### src/rtl/whack_pkg.sv
// Shared types and constants for the whack-a-mole hit detection path.
package whack_pkg;

    localparam int unsigned NUM_MOLES          = 8;
    localparam int unsigned DEB_CYCLES_DEFAULT = 500000;

    typedef logic [NUM_MOLES-1:0] mole_mask_t;

    typedef enum logic [0:0] {
        WAIT_ROUND = 1'b0,
        ACTIVE     = 1'b1
    } hit_state_e;

    function automatic logic [3:0] popcount(input mole_mask_t m);
        logic [3:0] cnt;
        cnt = '0;
        for (int unsigned i = 0; i < NUM_MOLES; i++) begin
            cnt = cnt + 4'(m[i]);
        end
        return cnt;
    endfunction

endpackage

### src/rtl/mole_hit_detector_sw_debounce.sv
// One switch: 2-flop synchronizer, stability counter and a one-cycle flip pulse
// asserted on the edge where a new level is accepted.
module sw_debounce #(
    parameter int unsigned DEB_CYCLES = 500000
) (
    input  logic clk,
    input  logic rst_n,
    input  logic sw_async,
    output logic flip
);

    localparam int unsigned CNT_W = $clog2(DEB_CYCLES);

    logic             s1_q, s1_d;
    logic             s2_q, s2_d;
    logic             stable_q, stable_d;
    logic [CNT_W-1:0] cnt_q, cnt_d;

    always_comb begin
        s1_d     = sw_async;
        s2_d     = s1_q;
        stable_d = stable_q;
        cnt_d    = '0;
        flip     = 1'b0;
        if (s2_q != stable_q) begin
            if (cnt_q == CNT_W'(DEB_CYCLES - 1)) begin
                stable_d = s2_q;
                flip     = 1'b1;
            end else begin
                cnt_d = cnt_q + 1'b1;
            end
        end
    end

    always_ff @(posedge clk or negedge rst_n) begin
        if (!rst_n) begin
            s1_q     <= 1'b0;
            s2_q     <= 1'b0;
            stable_q <= 1'b0;
            cnt_q    <= '0;
        end else begin
            s1_q     <= s1_d;
            s2_q     <= s2_d;
            stable_q <= stable_d;
            cnt_q    <= cnt_d;
        end
    end

endmodule

### src/rtl/mole_hit_detector.sv
// Debounces the player switches and scores each lit mole at most once per round,
// emitting a registered one-cycle hit pulse with mask and popcount.
module mole_hit_detector
    import whack_pkg::*;
#(
    parameter int unsigned DEB_CYCLES = DEB_CYCLES_DEFAULT
) (
    input  logic                 clk,
    input  logic                 rst_n,
    input  logic [NUM_MOLES-1:0] sw,
    input  logic [NUM_MOLES-1:0] mole_on,
    input  logic                 round_tick,
    output logic                 hit_valid,
    output logic [3:0]           hit_amt,
    output logic [NUM_MOLES-1:0] hit_mask,
    output logic                 armed
);

    mole_mask_t flip;
    mole_mask_t wk;
    mole_mask_t hit;

    hit_state_e state_q, state_d;
    mole_mask_t whacked_q, whacked_d;
    mole_mask_t hit_mask_q, hit_mask_d;
    logic [3:0] hit_amt_q, hit_amt_d;
    logic       hit_valid_q, hit_valid_d;

    for (genvar g = 0; g < NUM_MOLES; g++) begin : g_deb
        sw_debounce #(
            .DEB_CYCLES(DEB_CYCLES)
        ) u_deb (
            .clk     (clk),
            .rst_n   (rst_n),
            .sw_async(sw[g]),
            .flip    (flip[g])
        );
    end

    // round_tick clears the scored set in the same cycle, so that cycle's flips
    // count toward the new round.
    always_comb begin
        state_d   = state_q;
        whacked_d = whacked_q;
        wk        = round_tick ? '0 : whacked_q;
        hit       = '0;
        case (state_q)
            WAIT_ROUND: begin
                whacked_d = '0;
                if (round_tick) begin
                    state_d = ACTIVE;
                end
            end
            ACTIVE: begin
                hit       = flip & mole_on & ~wk;
                whacked_d = wk | hit;
            end
            default: state_d = WAIT_ROUND;
        endcase
        hit_mask_d  = hit;
        hit_amt_d   = popcount(hit);
        hit_valid_d = |hit;
    end

    always_ff @(posedge clk or negedge rst_n) begin
        if (!rst_n) begin
            state_q     <= WAIT_ROUND;
            whacked_q   <= '0;
            hit_mask_q  <= '0;
            hit_amt_q   <= '0;
            hit_valid_q <= 1'b0;
        end else begin
            state_q     <= state_d;
            whacked_q   <= whacked_d;
            hit_mask_q  <= hit_mask_d;
            hit_amt_q   <= hit_amt_d;
            hit_valid_q <= hit_valid_d;
        end
    end

    assign hit_valid = hit_valid_q;
    assign hit_amt   = hit_amt_q;
    assign hit_mask  = hit_mask_q;
    assign armed     = (state_q == ACTIVE);

endmodule

### config.mk
export PLATFORM = ihp-sg13g2
export DESIGN_NAME = mole_hit_detector
export DESIGN_NICKNAME = d
export VERILOG_FILES = /design/src/rtl/whack_pkg.sv /design/src/rtl/mole_hit_detector_sw_debounce.sv /design/src/rtl/mole_hit_detector.sv
export SDC_FILE = /design/constraint.sdc
export NUM_CORES = 1
export LEC_CHECK = 0
export ABC_AREA = 1
export BUFFER_PORTS_ARGS = -buffer_cell sg13g2_buf_2
export CORE_UTILIZATION = 30
export CTS_CLUSTER_DIAMETER = 120
export DETAILED_ROUTE_END_ITERATION = 7
export GPL_ROUTABILITY_DRIVEN = 0
export GPL_TIMING_DRIVEN = 0
export PLACE_DENSITY = 0.52
export SKIP_CTS_REPAIR_TIMING = 1
export SYNTH_ARGS = -nofsm -noshare
export SYNTH_HDL_FRONTEND = slang
export SYNTH_HIERARCHICAL = 1
export SYNTH_SLANG_ARGS = --single-unit
### constraint.sdc
create_clock -name clk -period 2.4 [get_ports clk]
set_input_delay 0.24 -clock clk [delete_from_list [all_inputs] [get_ports clk]]
set_output_delay 0.24 -clock clk [all_outputs]
set_load 0.01 [all_outputs]
== After elaboration in Yosys (flattened, before gate mapping) ==
Cells that the tools add are included.
W data, S select, Z words.
Word-level totals
  flip-flop bits (word level): 198
  ROM bits: 0
  latch bits: 0
  input port bits: 19
  logic and storage cells: 119
  RAM bits: 0
  memories: 0
Operators by class
  multiplexer cells: 37
  bitwise logic cells: 5
  div/mod/pow operators: 0
  shifts and indexed selects: 0
  reduce and logical (&&, ||, !) cells: 9
  equality and inequality tests: 16
  multiply operators: 0
  add/sub/neg operators: 15
  $lt $le $gt $ge: 0
Operators with widths (number)
  $mux W19: 16
  $add A19 B1 Y19 const B: 8
  $eq A19 B19 Y1 const B: 8
  $mux W1: 18
  $add A4 B1 Y4: 4
  $and A8 B8 Y8: 2
  $mux W8: 2
  $pmux W8 S2: 1
  $reduce_and A2 Y1: 8
  $ne A1 B1 Y1: 8
  $not A8 Y8: 1
  $or A8 B8 Y8: 1
  $reduce_or A8 Y1: 1
  $add A3 B1 Y4: 1
  $add A2 B1 Y3: 1
  $add A1 B1 Y2: 1
  $not A1 Y1: 1

== Depth between registers and ports, before layout ==
Gate-level depths: netlist of run 1.
  depth in word-level cells: 13
  gate-level depth with buffers: 23
  depth with buffers taken out: 23

== Hierarchy ==
Netlist of run 1, hierarchy kept.
By module, submodules not included
  sw_debounce: times used 8, cells each 107, area each 1832.5 um^2
  mole_hit_detector: times used 1, cells each 110, area each 1883.3 um^2

== Worst setup path after synthesis of run 1 ==
Ideal clock, no wire load.
  kind: register to register
  from: reg g_deb[0].u_deb.cnt_q[9]
  to: reg hit_amt_q[2], in the netlist hit_amt[2]
  period minus slack after synthesis: 1890 ps
  setup slack: 510 ps
  arrival time: 1771 ps
  stages on the path, launching flop included: 19
  library setup time: 119 ps
  path through: dfrbpq_1 > nor4_1 > and4_1 > nand4_1 > nor2_1 > nand2_1 > inv_1 > nand3_1 > nand2_2 > nand2_1 > nand2_1 > nand3b_1 > nand3_1 > nand3_1 > a21oi_1 > xnor2_1 > nand2_2 > nand2_2 > nand2_1
Between the ends
  word-level cells in the longest chain between the ends: 13
RTL lines
  start, declared: line mole_hit_detector_sw_debounce.sv:17  | logic [CNT_W-1:0] cnt_q, cnt_d;
  start signal, assigned: line mole_hit_detector_sw_debounce.sv:45  | cnt_q <= cnt_d;
  $eq A19 B19 Y1: line mole_hit_detector_sw_debounce.sv:26  | if (cnt_q == CNT_W'(DEB_CYCLES - 1)) begin
  $mux W1: line mole_hit_detector_sw_debounce.sv:26
  $mux W1: line mole_hit_detector_sw_debounce.sv:25  | if (s2_q != stable_q) begin
  via flip[0]: line mole_hit_detector.sv:19  | mole_mask_t flip;
  $and A8 B8 Y8 (2 in series): line mole_hit_detector.sv:55  | hit = flip & mole_on & ~wk;
  $mux W8: line mole_hit_detector.sv:47  | case (state_q)
  $add A1 B1 Y2: line whack_pkg.sv:18  | cnt = cnt + 4'(m[i]);
  $add A2 B1 Y3: line whack_pkg.sv:18
  $add A3 B1 Y4: line whack_pkg.sv:18
  $add A4 B1 Y4 (4 in series): line whack_pkg.sv:18
  via hit_amt_d[2]: line mole_hit_detector.sv:26  | logic [3:0] hit_amt_q, hit_amt_d;
  end signal, assigned: line mole_hit_detector.sv:76  | hit_amt_q <= hit_amt_d;
  end, declared: line mole_hit_detector.sv:26
The timed path passes the listed nets, and every way through them passes these cells.
A chain may end at the register's enable or synchronous reset.

== Worst setup path in the final report of run 1 ==
  from: reg g_deb[0].u_deb.cnt_q[10]
  to: reg hit_amt_q[1], in the netlist hit_amt[1]
The elaborated chain is that of the path after synthesis.

==> results of run 1 <==
## power by group
group	internal [uW]	switching [uW]	total, uW
Clock	1990	990	2980
Combinational	48.2	103	151
Sequential	4500	19.0	4520
Total	6530	1110	7640
## registers in the layout, summed over array words and instances (netlist names)
name                  count
g_deb.u_deb/s2_q          8
g_deb.u_deb/s1_q          8
whacked_q                 8
hit_valid                 1
g_deb.u_deb/cnt_q       152
hit_amt                   4
g_deb.u_deb/stable_q      8
armed                     1
hit_mask                  8
## final cells by class
type	count	area, um2	area share, %
Clock buffer	49	1500	7.90
Multi-Input combinational cell	614	5890	30.9
Inverter	145	931	4.89
Sequential cell	198	9700	51.0
Buffer	9	81.6	0.429
Timing Repair Buffer	104	898	4.72
Clock inverter	6	32.7	0.172
## critical path: cells and delay by family (launching register included)
kind                   cells  cell delay (ns)
XOR/XNOR                   2             0.28
AND/OR/NAND/NOR           12             1.22
buffers and inverters      3             0.26
flip-flops                 1             0.20
AO/OA/AOI/OAI              1             0.12
## per-stage QoR
| step | power, uW | util [%] | worst slack [ns] | instance area (um2) | setup TNS, ns |
|---|---|---|---|---|---|
| 3_3_place_gp | 4710 | 31.2 | -0.712 | 16800 | -125.00 |
| 6_report | 7640 | 35.2 | 0.180 | 19000 | 0 |
| 5_1_grt | 7860 | 35.2 | -0.0322 | 19000 | -0.0573 |
| 4_1_cts | 7700 | 34.6 | 0.0317 | 18700 | 0 |
| 2_1_floorplan | 4610 | - | 0.510 | 16500 | 0 |
| 3_5_place_dp | 4700 | 31.8 | 0.0561 | 17200 | 0 |
## cells in the mapped netlist
master,instances
xor2_1,9
nor3_1,113
xnor2_1,3
buf_1,8
o21ai_1,6
nor2_1,178
nand2_2,32
mux2_1,8
nor2b_2,11
nand2_1,78
nand3_1,25
nor4_1,17
nand4_1,32
buf_8,1
and4_1,8
nor3_2,32
dfrbpq_1,198
nand3b_1,1
nand2b_2,8
inv_1,119
nor2b_1,13
inv_8,8
inv_4,2
a21oi_2,9
nand2b_1,2
nor2_2,16
a21oi_1,13
inv_2,16
## worst min-delay path by stage
stage / slack, ns / to / cells after the start / from
floorplan: 0.18 / g_deb[0].u_deb/s2_q$_DFF_PN0_ / 0 / g_deb[0].u_deb/s1_q$_DFF_PN0_
global placement: 0.19 / g_deb[1].u_deb/s2_q$_DFF_PN0_ / 0 / g_deb[1].u_deb/s1_q$_DFF_PN0_
detailed placement: 0.18 / g_deb[4].u_deb/s2_q$_DFF_PN0_ / 0 / g_deb[4].u_deb/s1_q$_DFF_PN0_
CTS: -0.08 / g_deb[1].u_deb/s1_q$_DFF_PN0_ / 1 / sw[1]
global route: 0.04 / hit_mask[1]$_DFF_PN0_ / 3 / mole_on[1]
finish: 0.06 / hit_mask[1]$_DFF_PN0_ / 3 / mole_on[1]
## metal layers
| metal | global-route usage, % | vias up | routed length (um) |
|---|---|---|---|
| Metal3 | 8.14 | 36 | 11600 |
| Metal1 | - | 3615 | - |
| Metal5 | 0 | - | 0 |
| Metal4 | 0 | 0 | 132 |
| Metal2 | 11.1 | 2975 | 13800 |
## kinds of logic after synthesis
kind of cell,Yosys count
simple gates,566
flops,198
buf+inv,154
mux,8
compound gates,28
xor+xnor,12
==> metrics.txt, run 1 <==
outcome=finished, violations left; failing checks=fanout limit; routed vias/inst=5.89; Final Max Slew Viols=0; Clock Path Buffers=3; worst-path cell chain=nor4_2, and4_1, nand4_1, buf_2, nor2_2, nand2_2, inv_1, nand3_1, nand2_2, nand2_1, nand2_1, nand3b_1, nand3_1, nand3_1, a21oi_1, xnor2_1, buf_1, xor2_1; Simple-Gate Fraction of Synth Area=31.5%; number of nets in the layout=1140; area share of the largest cell type after synthesis=58.6%; worst-skew pair later-pin latency=0.37 ns; power density cells=402 mW/mm2; min cycle time layout=2.22 ns; Layout area overhead=15.0%; dpl hpwl=18600 um; Post-Synthesis Cells=966; critical path data required time=2.64 ns; CTS root buf=buf_8; fraction of layout cells with a size suffix above 1=20.5%; max-fanout violation count=1; highest-count cells in the layout ignoring fill and taps=dfrbpq_1, nor2_1, inv_1, nor3_1, nand2_1; largest family of logic cells by synthesized area=simple AND/OR/NAND/NOR gates; commonest non-fill, non-tap cell in the layout=dfrbpq_1; crit path DAT=2.46 ns; Iter 0 DRT Violations=261; worst r2r src=g_deb[0].u_deb/cnt_q[10]$_DFF_PN0_; HP Class=input pin to register; CTS clock-pin slew for the worst setup and hold paths=0.03 ns; initial antenna violation count=0; Max FO, Critical Path=4; Final period util=92.5%; xor-xnor portion of the synthesized cell area=1.05%; distinct cell type count after synthesis=28; Fin. Hold Viols=0; CP Capture Point=hit_amt[1]$_DFF_PN0_; largest net degree at the start of global routing=17; Port Buffers=32; reg-to-reg endpoint=hit_amt[1]$_DFF_PN0_; WL final=25500 um; H-tree depth=5; CTS tree=done; Peak supply drop=5.33 mV; YS warnings=11; drt pass-1 iters=4; Final Setup Violations=0; DR WL/cell=22.6 um; CP peak stage delay=0.20 ns; FF+latch count, synth=198; cell type of the slowest stage on the worst timing path=dfrbpq_1; slew margin rel.=88.9%; # Taps=0; worst slew pin tran=0.279 ns; worst r2r path cells=18; Fmax achieved=451 MHz; complex-gate fraction of the synthesized area=1.83%; row cnt=61; Crit Path Class=register to register; Avg Inst Size Synth=17.1 um2; first-pass GRT wire length=41700 um; Max Cap Violations=0; Net Count, Synth=985; crit path launch=g_deb[0].u_deb/cnt_q[10]$_DFF_PN0_; placed cells=1045; critical path's most frequent cell=nand3_1; Ant. Diodes=0; clock skew=0.00602 ns; total clock buffers created by CTS=49; Starting Density=30.6%; gr usage total=4.75%; fin cells=1125; Die Ht=270 um; largest cells by area after synthesis=dfrbpq_1, nor2_1, nor3_1; core box area=0.0540 mm2; DRC viols=0; mux contribution to synthesized area=0.877%; Mapped Area=0.0165 mm2; Die W=270 um; total global routing overflow=0; CP endpoint kind=register; R2R setup slack=0.18 ns; die area=0.0728 mm2; hold_ws=0.0593 ns; Final ANT Viol Nets=0; Leak=2.29 uW; IO Count=33; Clock Sinks=198; filler cell count=3408; via count=6626; largest area contributor in the netlist=dfrbpq_1; sequential fraction of the synthesis area=58.6%; CP startpoint kind=register; number of global-route vias before repair=7088
No activity file was read; power rests on OpenSTA's default activity.
==> inputs of run 2 (changes only) <==
--- a/config.mk
+++ b/config.mk
@@ -5,14 +5,13 @@
 export SDC_FILE = /design/constraint.sdc
 export NUM_CORES = 1
 export LEC_CHECK = 0
-export ABC_AREA = 1
 export BUFFER_PORTS_ARGS = -buffer_cell sg13g2_buf_2
 export CORE_UTILIZATION = 30
 export CTS_CLUSTER_DIAMETER = 120
 export DETAILED_ROUTE_END_ITERATION = 7
 export GPL_ROUTABILITY_DRIVEN = 0
 export GPL_TIMING_DRIVEN = 0
-export PLACE_DENSITY = 0.52
+export PLACE_DENSITY = 0.51
 export SKIP_CTS_REPAIR_TIMING = 1
 export SYNTH_ARGS = -nofsm -noshare
 export SYNTH_HDL_FRONTEND = slang
==> run 2 against run 1 <==
Net effect: the flow still finishes with violations (fanout limit); register-to-register slack improved by 0.07 ns; via count increased by 9.8%; first-iteration DRC count decreased by 3.8%; non-clock buffer count increased by 31; critical path depth decreased by 8.
==> metrics.txt, run 2 <==
Final WS setup=0.246 ns (+0.0655 ns); Clock Sinks=198 (unchanged); Final period util=89.8% (-2.7 points); worst r2r src=g_deb[0].u_deb/cnt_q[15]$_DFF_PN0_; CP startpoint kind=register; Hold Path End=whacked_q[0]$_DFF_PN0_; area share of the largest cell type after synthesis=54.8% (-3.9 points); Post-Place Cell Area=0.0185 mm2 (+7.8%); crit path DAT=2.40 ns (-0.06 ns); Clock Path Buffers=3 (unchanged); Max Cap Violations=0 (unchanged); distinct cell type count after synthesis=31 (+11%); Post-Synthesis Cells=972 (+0.62%); dpl hpwl=21300 um (+15%); fraction of layout cells with a size suffix above 1=11.0% (-9.5 points); CTS tree=done; Mapped Area=0.0177 mm2 (+7.1%); worst-path cell chain=and3_2, nand3_1, nor4_1, and2_1, nand2_1, xor2_1, nand3_1, nand3_1, nand4_1, xnor2_1; worst r2r path cells=10 (-8); number of nets in the layout=1152 (+1.1%); Ant. Diodes=0 (unchanged); YS warnings=11 (unchanged); WL final=29300 um (+15%); commonest non-fill, non-tap cell in the layout=dfrbpq_1; via count=7273 (+9.8%); # Taps=0 (unchanged); register name with the most flops=g_deb.u_deb/cnt_q; setup_tns=0 ns (unchanged); die area=0.0773 mm2 (+6.1%); total clock buffers created by CTS=49 (unchanged); Finished Cell Area=0.0202 mm2 (+6.1%); Crit Path Class=register to register; Comb power frac=1.9% (about the same); first-pass GRT wire length=47800 um (+15%); Starting Density=30.7% (+0.050 points); Synth top cells by count=dfrbpq_1, nor2_1, xnor2_1; max-fanout violation count=1 (unchanged); FF+latch count, synth=198 (unchanged); largest net degree at the start of global routing=17 (unchanged); Clk pwr share=39.2% (+0.2 points); Die W=278 um (+3.0%); Avg Inst Size Synth=18.2 um2 (+6.4%); cell type of the slowest stage on the worst timing path=nor4_1; IO Count=33 (unchanged); area of the multi-input gates=0.00740 mm2 (+26%); largest cells by area after synthesis=dfrbpq_1, xnor2_1, nor2_1; power density cells=381 mW/mm2 (-5.0%); P_int=6540 uW (+0.18%); gr usage total=5.13% (+0.38 points); slew margin rel.=82.7% (-6.2 points); critical path's most frequent cell=nand3_1; HP Class=input pin to register; filler cell count=3693 (+8.4%); Fin. Hold Viols=0 (unchanged); Final Setup Violations=0 (unchanged); hold_ws=0.0619 ns (+0.00264 ns); worst-skew pair later-pin latency=0.37 ns (about the same); clock skew=0.00565 ns (-0.000374 ns); min-delay src=mole_on[0]; min cycle time layout=2.15 ns (-0.0655 ns); CP peak stage delay=0.28 ns (+0.08 ns); row cnt=63 (+3.3%); sequential fraction of the synthesis area=54.8% (-3.9 points); outcome=finished, violations left; number of global-route vias before repair=7639 (+7.8%); CP endpoint kind=register; Net Count, Synth=991 (+0.61%); register area=0.00970 mm2 (unchanged); critical path data required time=2.64 ns (about the same); DRC viols=0 (unchanged); R2R setup slack=0.25 ns (+0.07 ns); H-tree depth=5 (unchanged); Flop pwr share=58.9% (-0.2 points); DP Worst Slack=0.146 ns (+0.0901 ns); worst slew pin tran=0.434 ns (+0.155 ns); Leak=2.43 uW (+6.3%); Die Ht=278 um (+3.0%); Final Max Slew Viols=0 (unchanged); Port Buffers=32 (unchanged); ys flop type=dfrbpq_1; CTS clock-pin slew for the worst setup and hold paths=0.03 ns (about the same); routed vias/inst=6.40 (+8.6%); highest-count cells in the layout ignoring fill and taps=dfrbpq_1, nor2_1, xnor2_1, buf_1, inv_1; failing checks=fanout limit; hold depth=3 (unchanged); P_sw=1150 uW (+3.9%); DR WL/cell=25.8 um (+14%); Final ANT Viol Nets=0 (unchanged); switching share of power=15.0% (+0.45 points); initial antenna violation count=0 (unchanged); Iter 0 DRT Violations=251 (-3.8%); drt pass-1 iters=4 (unchanged); Peak supply drop=6.77 mV (+27%); top-count cell post-synth=dfrbpq_1; Fmax achieved=464 MHz (+3.0%); core box area=0.0577 mm2 (+6.9%); Layout area overhead=14.0%; CTS root buf=buf_8; total global routing overflow=0 (unchanged); Max FO, Critical Path=7 (+3); RSZ-0062 raised after global routing=false; CP Buf/Inv Count=0 (-3); max reg flops=152 (unchanged); reg-to-reg endpoint=hit_amt[1]$_DFF_PN0_; Top Family by Delay on Critical Path=simple AND/OR/NAND/NOR gates; largest area contributor in the netlist=dfrbpq_1
[run 2: cell count changes after synthesis, moves of 25 or more]
cell	change
nor3_2	-32
nor4_1	+47
xnor2_1	+115
buf_1	+25
nand2_1	-37
nor2_1	-52
nor3_1	-48
inv_1	-55
[run 2: per-layer routing]
layer   routed length, um  share of wire, %  track usage [%]  vias to the layer above
Metal5                  0                 0                0                        -
Metal4                275              0.94           0.0390                        0
Metal3              13200                45             8.47                       62
Metal2              15900                54             12.4                     3351
Metal1                  -                 -                -                     3860
[run 2: cell type report]
class / count / share of cell area [%]
plain buffers: 34 / 1.30
clock buffers: 49 / 7.45
clock inverters: 6 / 0.162
inverters: 65 / 1.76
multi-input cells: 675 / 36.7
flip-flops and latches: 198 / 48.0
repair buffers: 110 / 4.60
[run 2: metrics by stage]
| step | total power, uW | instances | utilization (%) |
|---|---|---|---|
| finish | 7700 | 1137 | 35.0 |
| global route | 7910 | 1137 | 35.0 |
| CTS | 7750 | 1129 | 34.7 |
| detailed placement | 4720 | 1074 | 32.1 |
| global placement | 4720 | 1004 | 31.2 |
| floorplan | 4620 | 972 | - |
[run 2: power groups by stage]
stage          combinational (uW)  sequential [uW]  clock (uW)
6_report                      149             4530        3020
5_1_grt                       169             4530        3210
4_1_cts                       147             4530        3070
3_5_place_dp                  146             4570           0
3_3_place_gp                  122             4600           0
2_1_floorplan                49.7             4570           0
[run 2: kinds of logic (layout without fill, tap and decap cells)]
kind of cell           after synthesis  in the layout  share of synthesized area (%)
AND/OR/NAND/NOR                    475            475                           26.0
flip-flops                         198            198                           54.8
XOR/XNOR                           143            143                           11.7
buffers and inverters               99            264                           3.49
AO/OA/AOI/OAI                       40             40                           2.26
multiplexers                        17             17                           1.74
[run 2: worst max-delay path by stage]
stage	startpoint	end	slack [ns]	depth (start not counted)
global route	g_deb[0].u_deb/cnt_q[15]$_DFF_PN0_	hit_amt[1]$_DFF_PN0_	0.02	10
finish	g_deb[0].u_deb/cnt_q[15]$_DFF_PN0_	hit_amt[1]$_DFF_PN0_	0.25	10
CTS	g_deb[3].u_deb/cnt_q[15]$_DFF_PN0_	hit_amt[1]$_DFF_PN0_	0.15	10
floorplan	g_deb[3].u_deb/cnt_q[0]$_DFF_PN0_	hit_amt[1]$_DFF_PN0_	0.61	10
global placement	rst_n	g_deb[5].u_deb/s1_q$_DFF_PN0_	-0.68	1
detailed placement	g_deb[3].u_deb/cnt_q[0]$_DFF_PN0_	hit_amt[1]$_DFF_PN0_	0.15	10
[run 2: tightest hold or removal path, cell delays in order]
cell,delay (ns)
buf_2,0.06
nand2_1,0.04
a21oi_1,0.05
==> inputs of run 3 (changes only) <==
--- a/config.mk
+++ b/config.mk
@@ -7,6 +7,7 @@
 export LEC_CHECK = 0
 export BUFFER_PORTS_ARGS = -buffer_cell sg13g2_buf_2
 export CORE_UTILIZATION = 30
+export CTS_BUF_LIST = sg13g2_buf_16
 export CTS_CLUSTER_DIAMETER = 120
 export DETAILED_ROUTE_END_ITERATION = 7
 export GPL_ROUTABILITY_DRIVEN = 0
==> constraint.sdc (replaced) <==
create_clock -name clk -period 2.3 [get_ports clk]
set_input_delay 0.46 -clock clk [delete_from_list [all_inputs] [get_ports clk]]
set_output_delay 0.46 -clock clk [all_outputs]
set_load 0.01 [all_outputs]
==> run 3 against run 2 <==
Net effect: the run still ends with fanout limit unresolved; critical path depth unchanged; hold slack improved by 0.13 ns; die area unchanged; via count rose by 0.19%; sequential share of layout area shrank 1.5 points; register-to-register slack got worse by 0.06 ns; clock power rose by 44%; wire length increased by 0.62%; non-clock buffer count decreased by 2; combinational power barely moved; critical path type unchanged; largest power group unchanged.
==> metrics.txt, run 3 (synthesis gave the netlist of run 2 again) <==
DRC viols=0 (unchanged); critical path data required time=2.44 ns (-0.20 ns); failing checks=fanout limit; CTS root buf=buf_16; CTS tree=done; Detail Route Metal3 WL=13200 um (+0.15%); Port Buffers=32 (unchanged); max-fanout violation count=1 (unchanged); worst slew pin tran=0.442 ns (+0.00756 ns); die area=0.0773 mm2 (unchanged); fraction of layout cells with a size suffix above 1=11.3% (+0.28 points); Final WS setup=0.185 ns (-0.0608 ns); core box area=0.0577 mm2 (unchanged); Final Max Slew Viols=0 (unchanged); placed cells=1074 (unchanged); Ant. Diodes=0 (unchanged); worst-path cell chain=and3_2, nand3_1, nor4_2, and3_1, a221oi_1, o21ai_1, nand3_1, nand3_1, nand4_1, xnor2_1; Final period util=92.0% (+2.2 points); dpl hpwl=21300 um (unchanged); Die Ht=278 um (unchanged); power density cells=443 mW/mm2 (+16%); RSZ-0062 raised after global routing=false; Starting Density=30.7% (unchanged); worst r2r path cells=10 (unchanged); WL final=29500 um (+0.62%); initial antenna violation count=0 (unchanged); CP Buf/Inv Count=0 (unchanged); fin cells=1135 (-0.18%); routed vias/inst=6.42 (+0.37%); critical path's most frequent cell=nand3_1; largest net degree at the start of global routing=17 (unchanged); hold_ws=0.190 ns (+0.128 ns); worst-skew pair later-pin latency=0.29 ns (-0.08 ns); wire length on Metal2=16000 um (+0.73%); drt pass-1 iters=4 (unchanged); Peak supply drop=9.12 mV (+35%); number of nets in the layout=1150 (-0.17%); min cycle time layout=2.11 ns (-0.0392 ns); Fin. Hold Viols=0 (unchanged); Metal4 WL=320 um (+16%); Final Setup Violations=0 (unchanged); via count=7287 (+0.19%); Layout area overhead=17.6%; number of global-route vias before repair=7678 (+0.51%); cell type of the slowest stage on the worst timing path=nor4_2; Pwr Total=9220 uW (+20%); IO Count=33 (unchanged); gr usage total=5.14% (+0.0099 points); clock skew=0.0123 ns (+0.00661 ns); highest-count cells in the layout ignoring fill and taps=dfrbpq_1, nor2_1, xnor2_1, buf_1, inv_1; WP depth=10 (unchanged); H-tree depth=5 (unchanged); total clock buffers created by CTS=49 (unchanged); Fmax achieved=473 MHz (+1.9%); area of the multi-input gates=0.00741 mm2 (+0.15%); Max FO, Critical Path=4 (-3); Top Family by Delay on Critical Path=simple AND/OR/NAND/NOR gates; register name with the most flops=g_deb.u_deb/cnt_q; row cnt=63 (unchanged); CTS clock-pin slew for the worst setup and hold paths=0.02 ns (about the same); Iter 0 DRT Violations=271 (+8.0%); register area=0.00970 mm2 (unchanged); Clock Sinks=198 (unchanged); Leak=2.42 uW (-0.70%); Final ANT Viol Nets=0 (unchanged); total global routing overflow=0 (unchanged); CP endpoint kind=register; HP Class=register to register; hold depth=0 (-3); slew margin rel.=82.4% (-0.30 points); first-pass GRT wire length=48000 um (+0.41%); DP Worst Slack=0.0462 ns (-0.100 ns); CP startpoint kind=register; # Taps=0 (unchanged); filler cell count=3634 (-1.6%); Max Cap Violations=0 (unchanged); CP peak stage delay=0.27 ns (about the same); Crit Path Class=register to register; commonest non-fill, non-tap cell in the layout=dfrbpq_1; DR WL/cell=26.0 um (+0.79%); outcome=finished, violations left; Clock Path Buffers=3 (unchanged); max reg flops=152 (unchanged); Die W=278 um (unchanged); crit path DAT=2.26 ns (-0.14 ns)
-- run 3: changes by cell type in the layout (fill, tap and decap cells not counted) --
cell,before,now
buf_2,32,34
nor4_1,63,62
dlygate4sd3_1,8,0
buf_1,103,107
buf_16,16,49
buf_8,34,1
nor4_2,17,18
-- run 3: worst paths after layout --
kind | end | slack (ns) | from
min in group asynchronous | g_deb[2].u_deb/cnt_q[8]$_DFF_PN0_ | 0.71 | rst_n
hold / removal | g_deb[4].u_deb/s2_q$_DFF_PN0_ | 0.19 | g_deb[4].u_deb/s1_q$_DFF_PN0_
setup reg to reg | hit_amt[1]$_DFF_PN0_ | 0.19 | g_deb[3].u_deb/cnt_q[15]$_DFF_PN0_
hold reg to reg | g_deb[4].u_deb/s2_q$_DFF_PN0_ | 0.19 | g_deb[4].u_deb/s1_q$_DFF_PN0_
max in group asynchronous | g_deb[0].u_deb/s2_q$_DFF_PN0_ | 0.81 | rst_n
setup / recovery | hit_amt[1]$_DFF_PN0_ | 0.19 | g_deb[3].u_deb/cnt_q[15]$_DFF_PN0_
-- run 3: final cells by class --
cell class	count	area share, %
clock inverters	6	0.157
repair buffers	108	4.06
clock buffers	49	10.7
flip-flops and latches	198	46.6
plain buffers	34	1.26
inverters	65	1.71
multi-input cells	675	35.6
-- run 3: metrics by stage --
step / util, % / setup TNS, ns / cell area, um2
after global routing: 36.1 / 0 / 20800
final: 36.1 / 0 / 20800
after detailed placement: 32.1 / 0 / 18500
after global placement: 31.2 / -181.65 / 18000
after floorplan: - / 0 / 17700
after CTS: 36.0 / 0 / 20800
-- run 3: report_power, final --
part           internal [uW]  switching (uW)
clock                   3090            1240
combinational           47.5            99.7
sequential              4710            29.7
total                   7850            1370
-- run 3: metal layers --
| metal | track usage [%] | share of wire, % |
|---|---|---|
| Metal5 | 0 | 0 |
| Metal4 | 0.0614 | 1.1 |
| Metal3 | 8.48 | 45 |
| Metal2 | 12.4 | 54 |
-- run 3: worst reg2reg max path, delay by kind of cell (launching register included) --
family / cells / stage delay, ns
xor gates and xnor gates: 1 / 0.13
and+or+nand+nor: 7 / 1.31
AOI/OAI and AO/OA: 2 / 0.32
DFF: 1 / 0.22
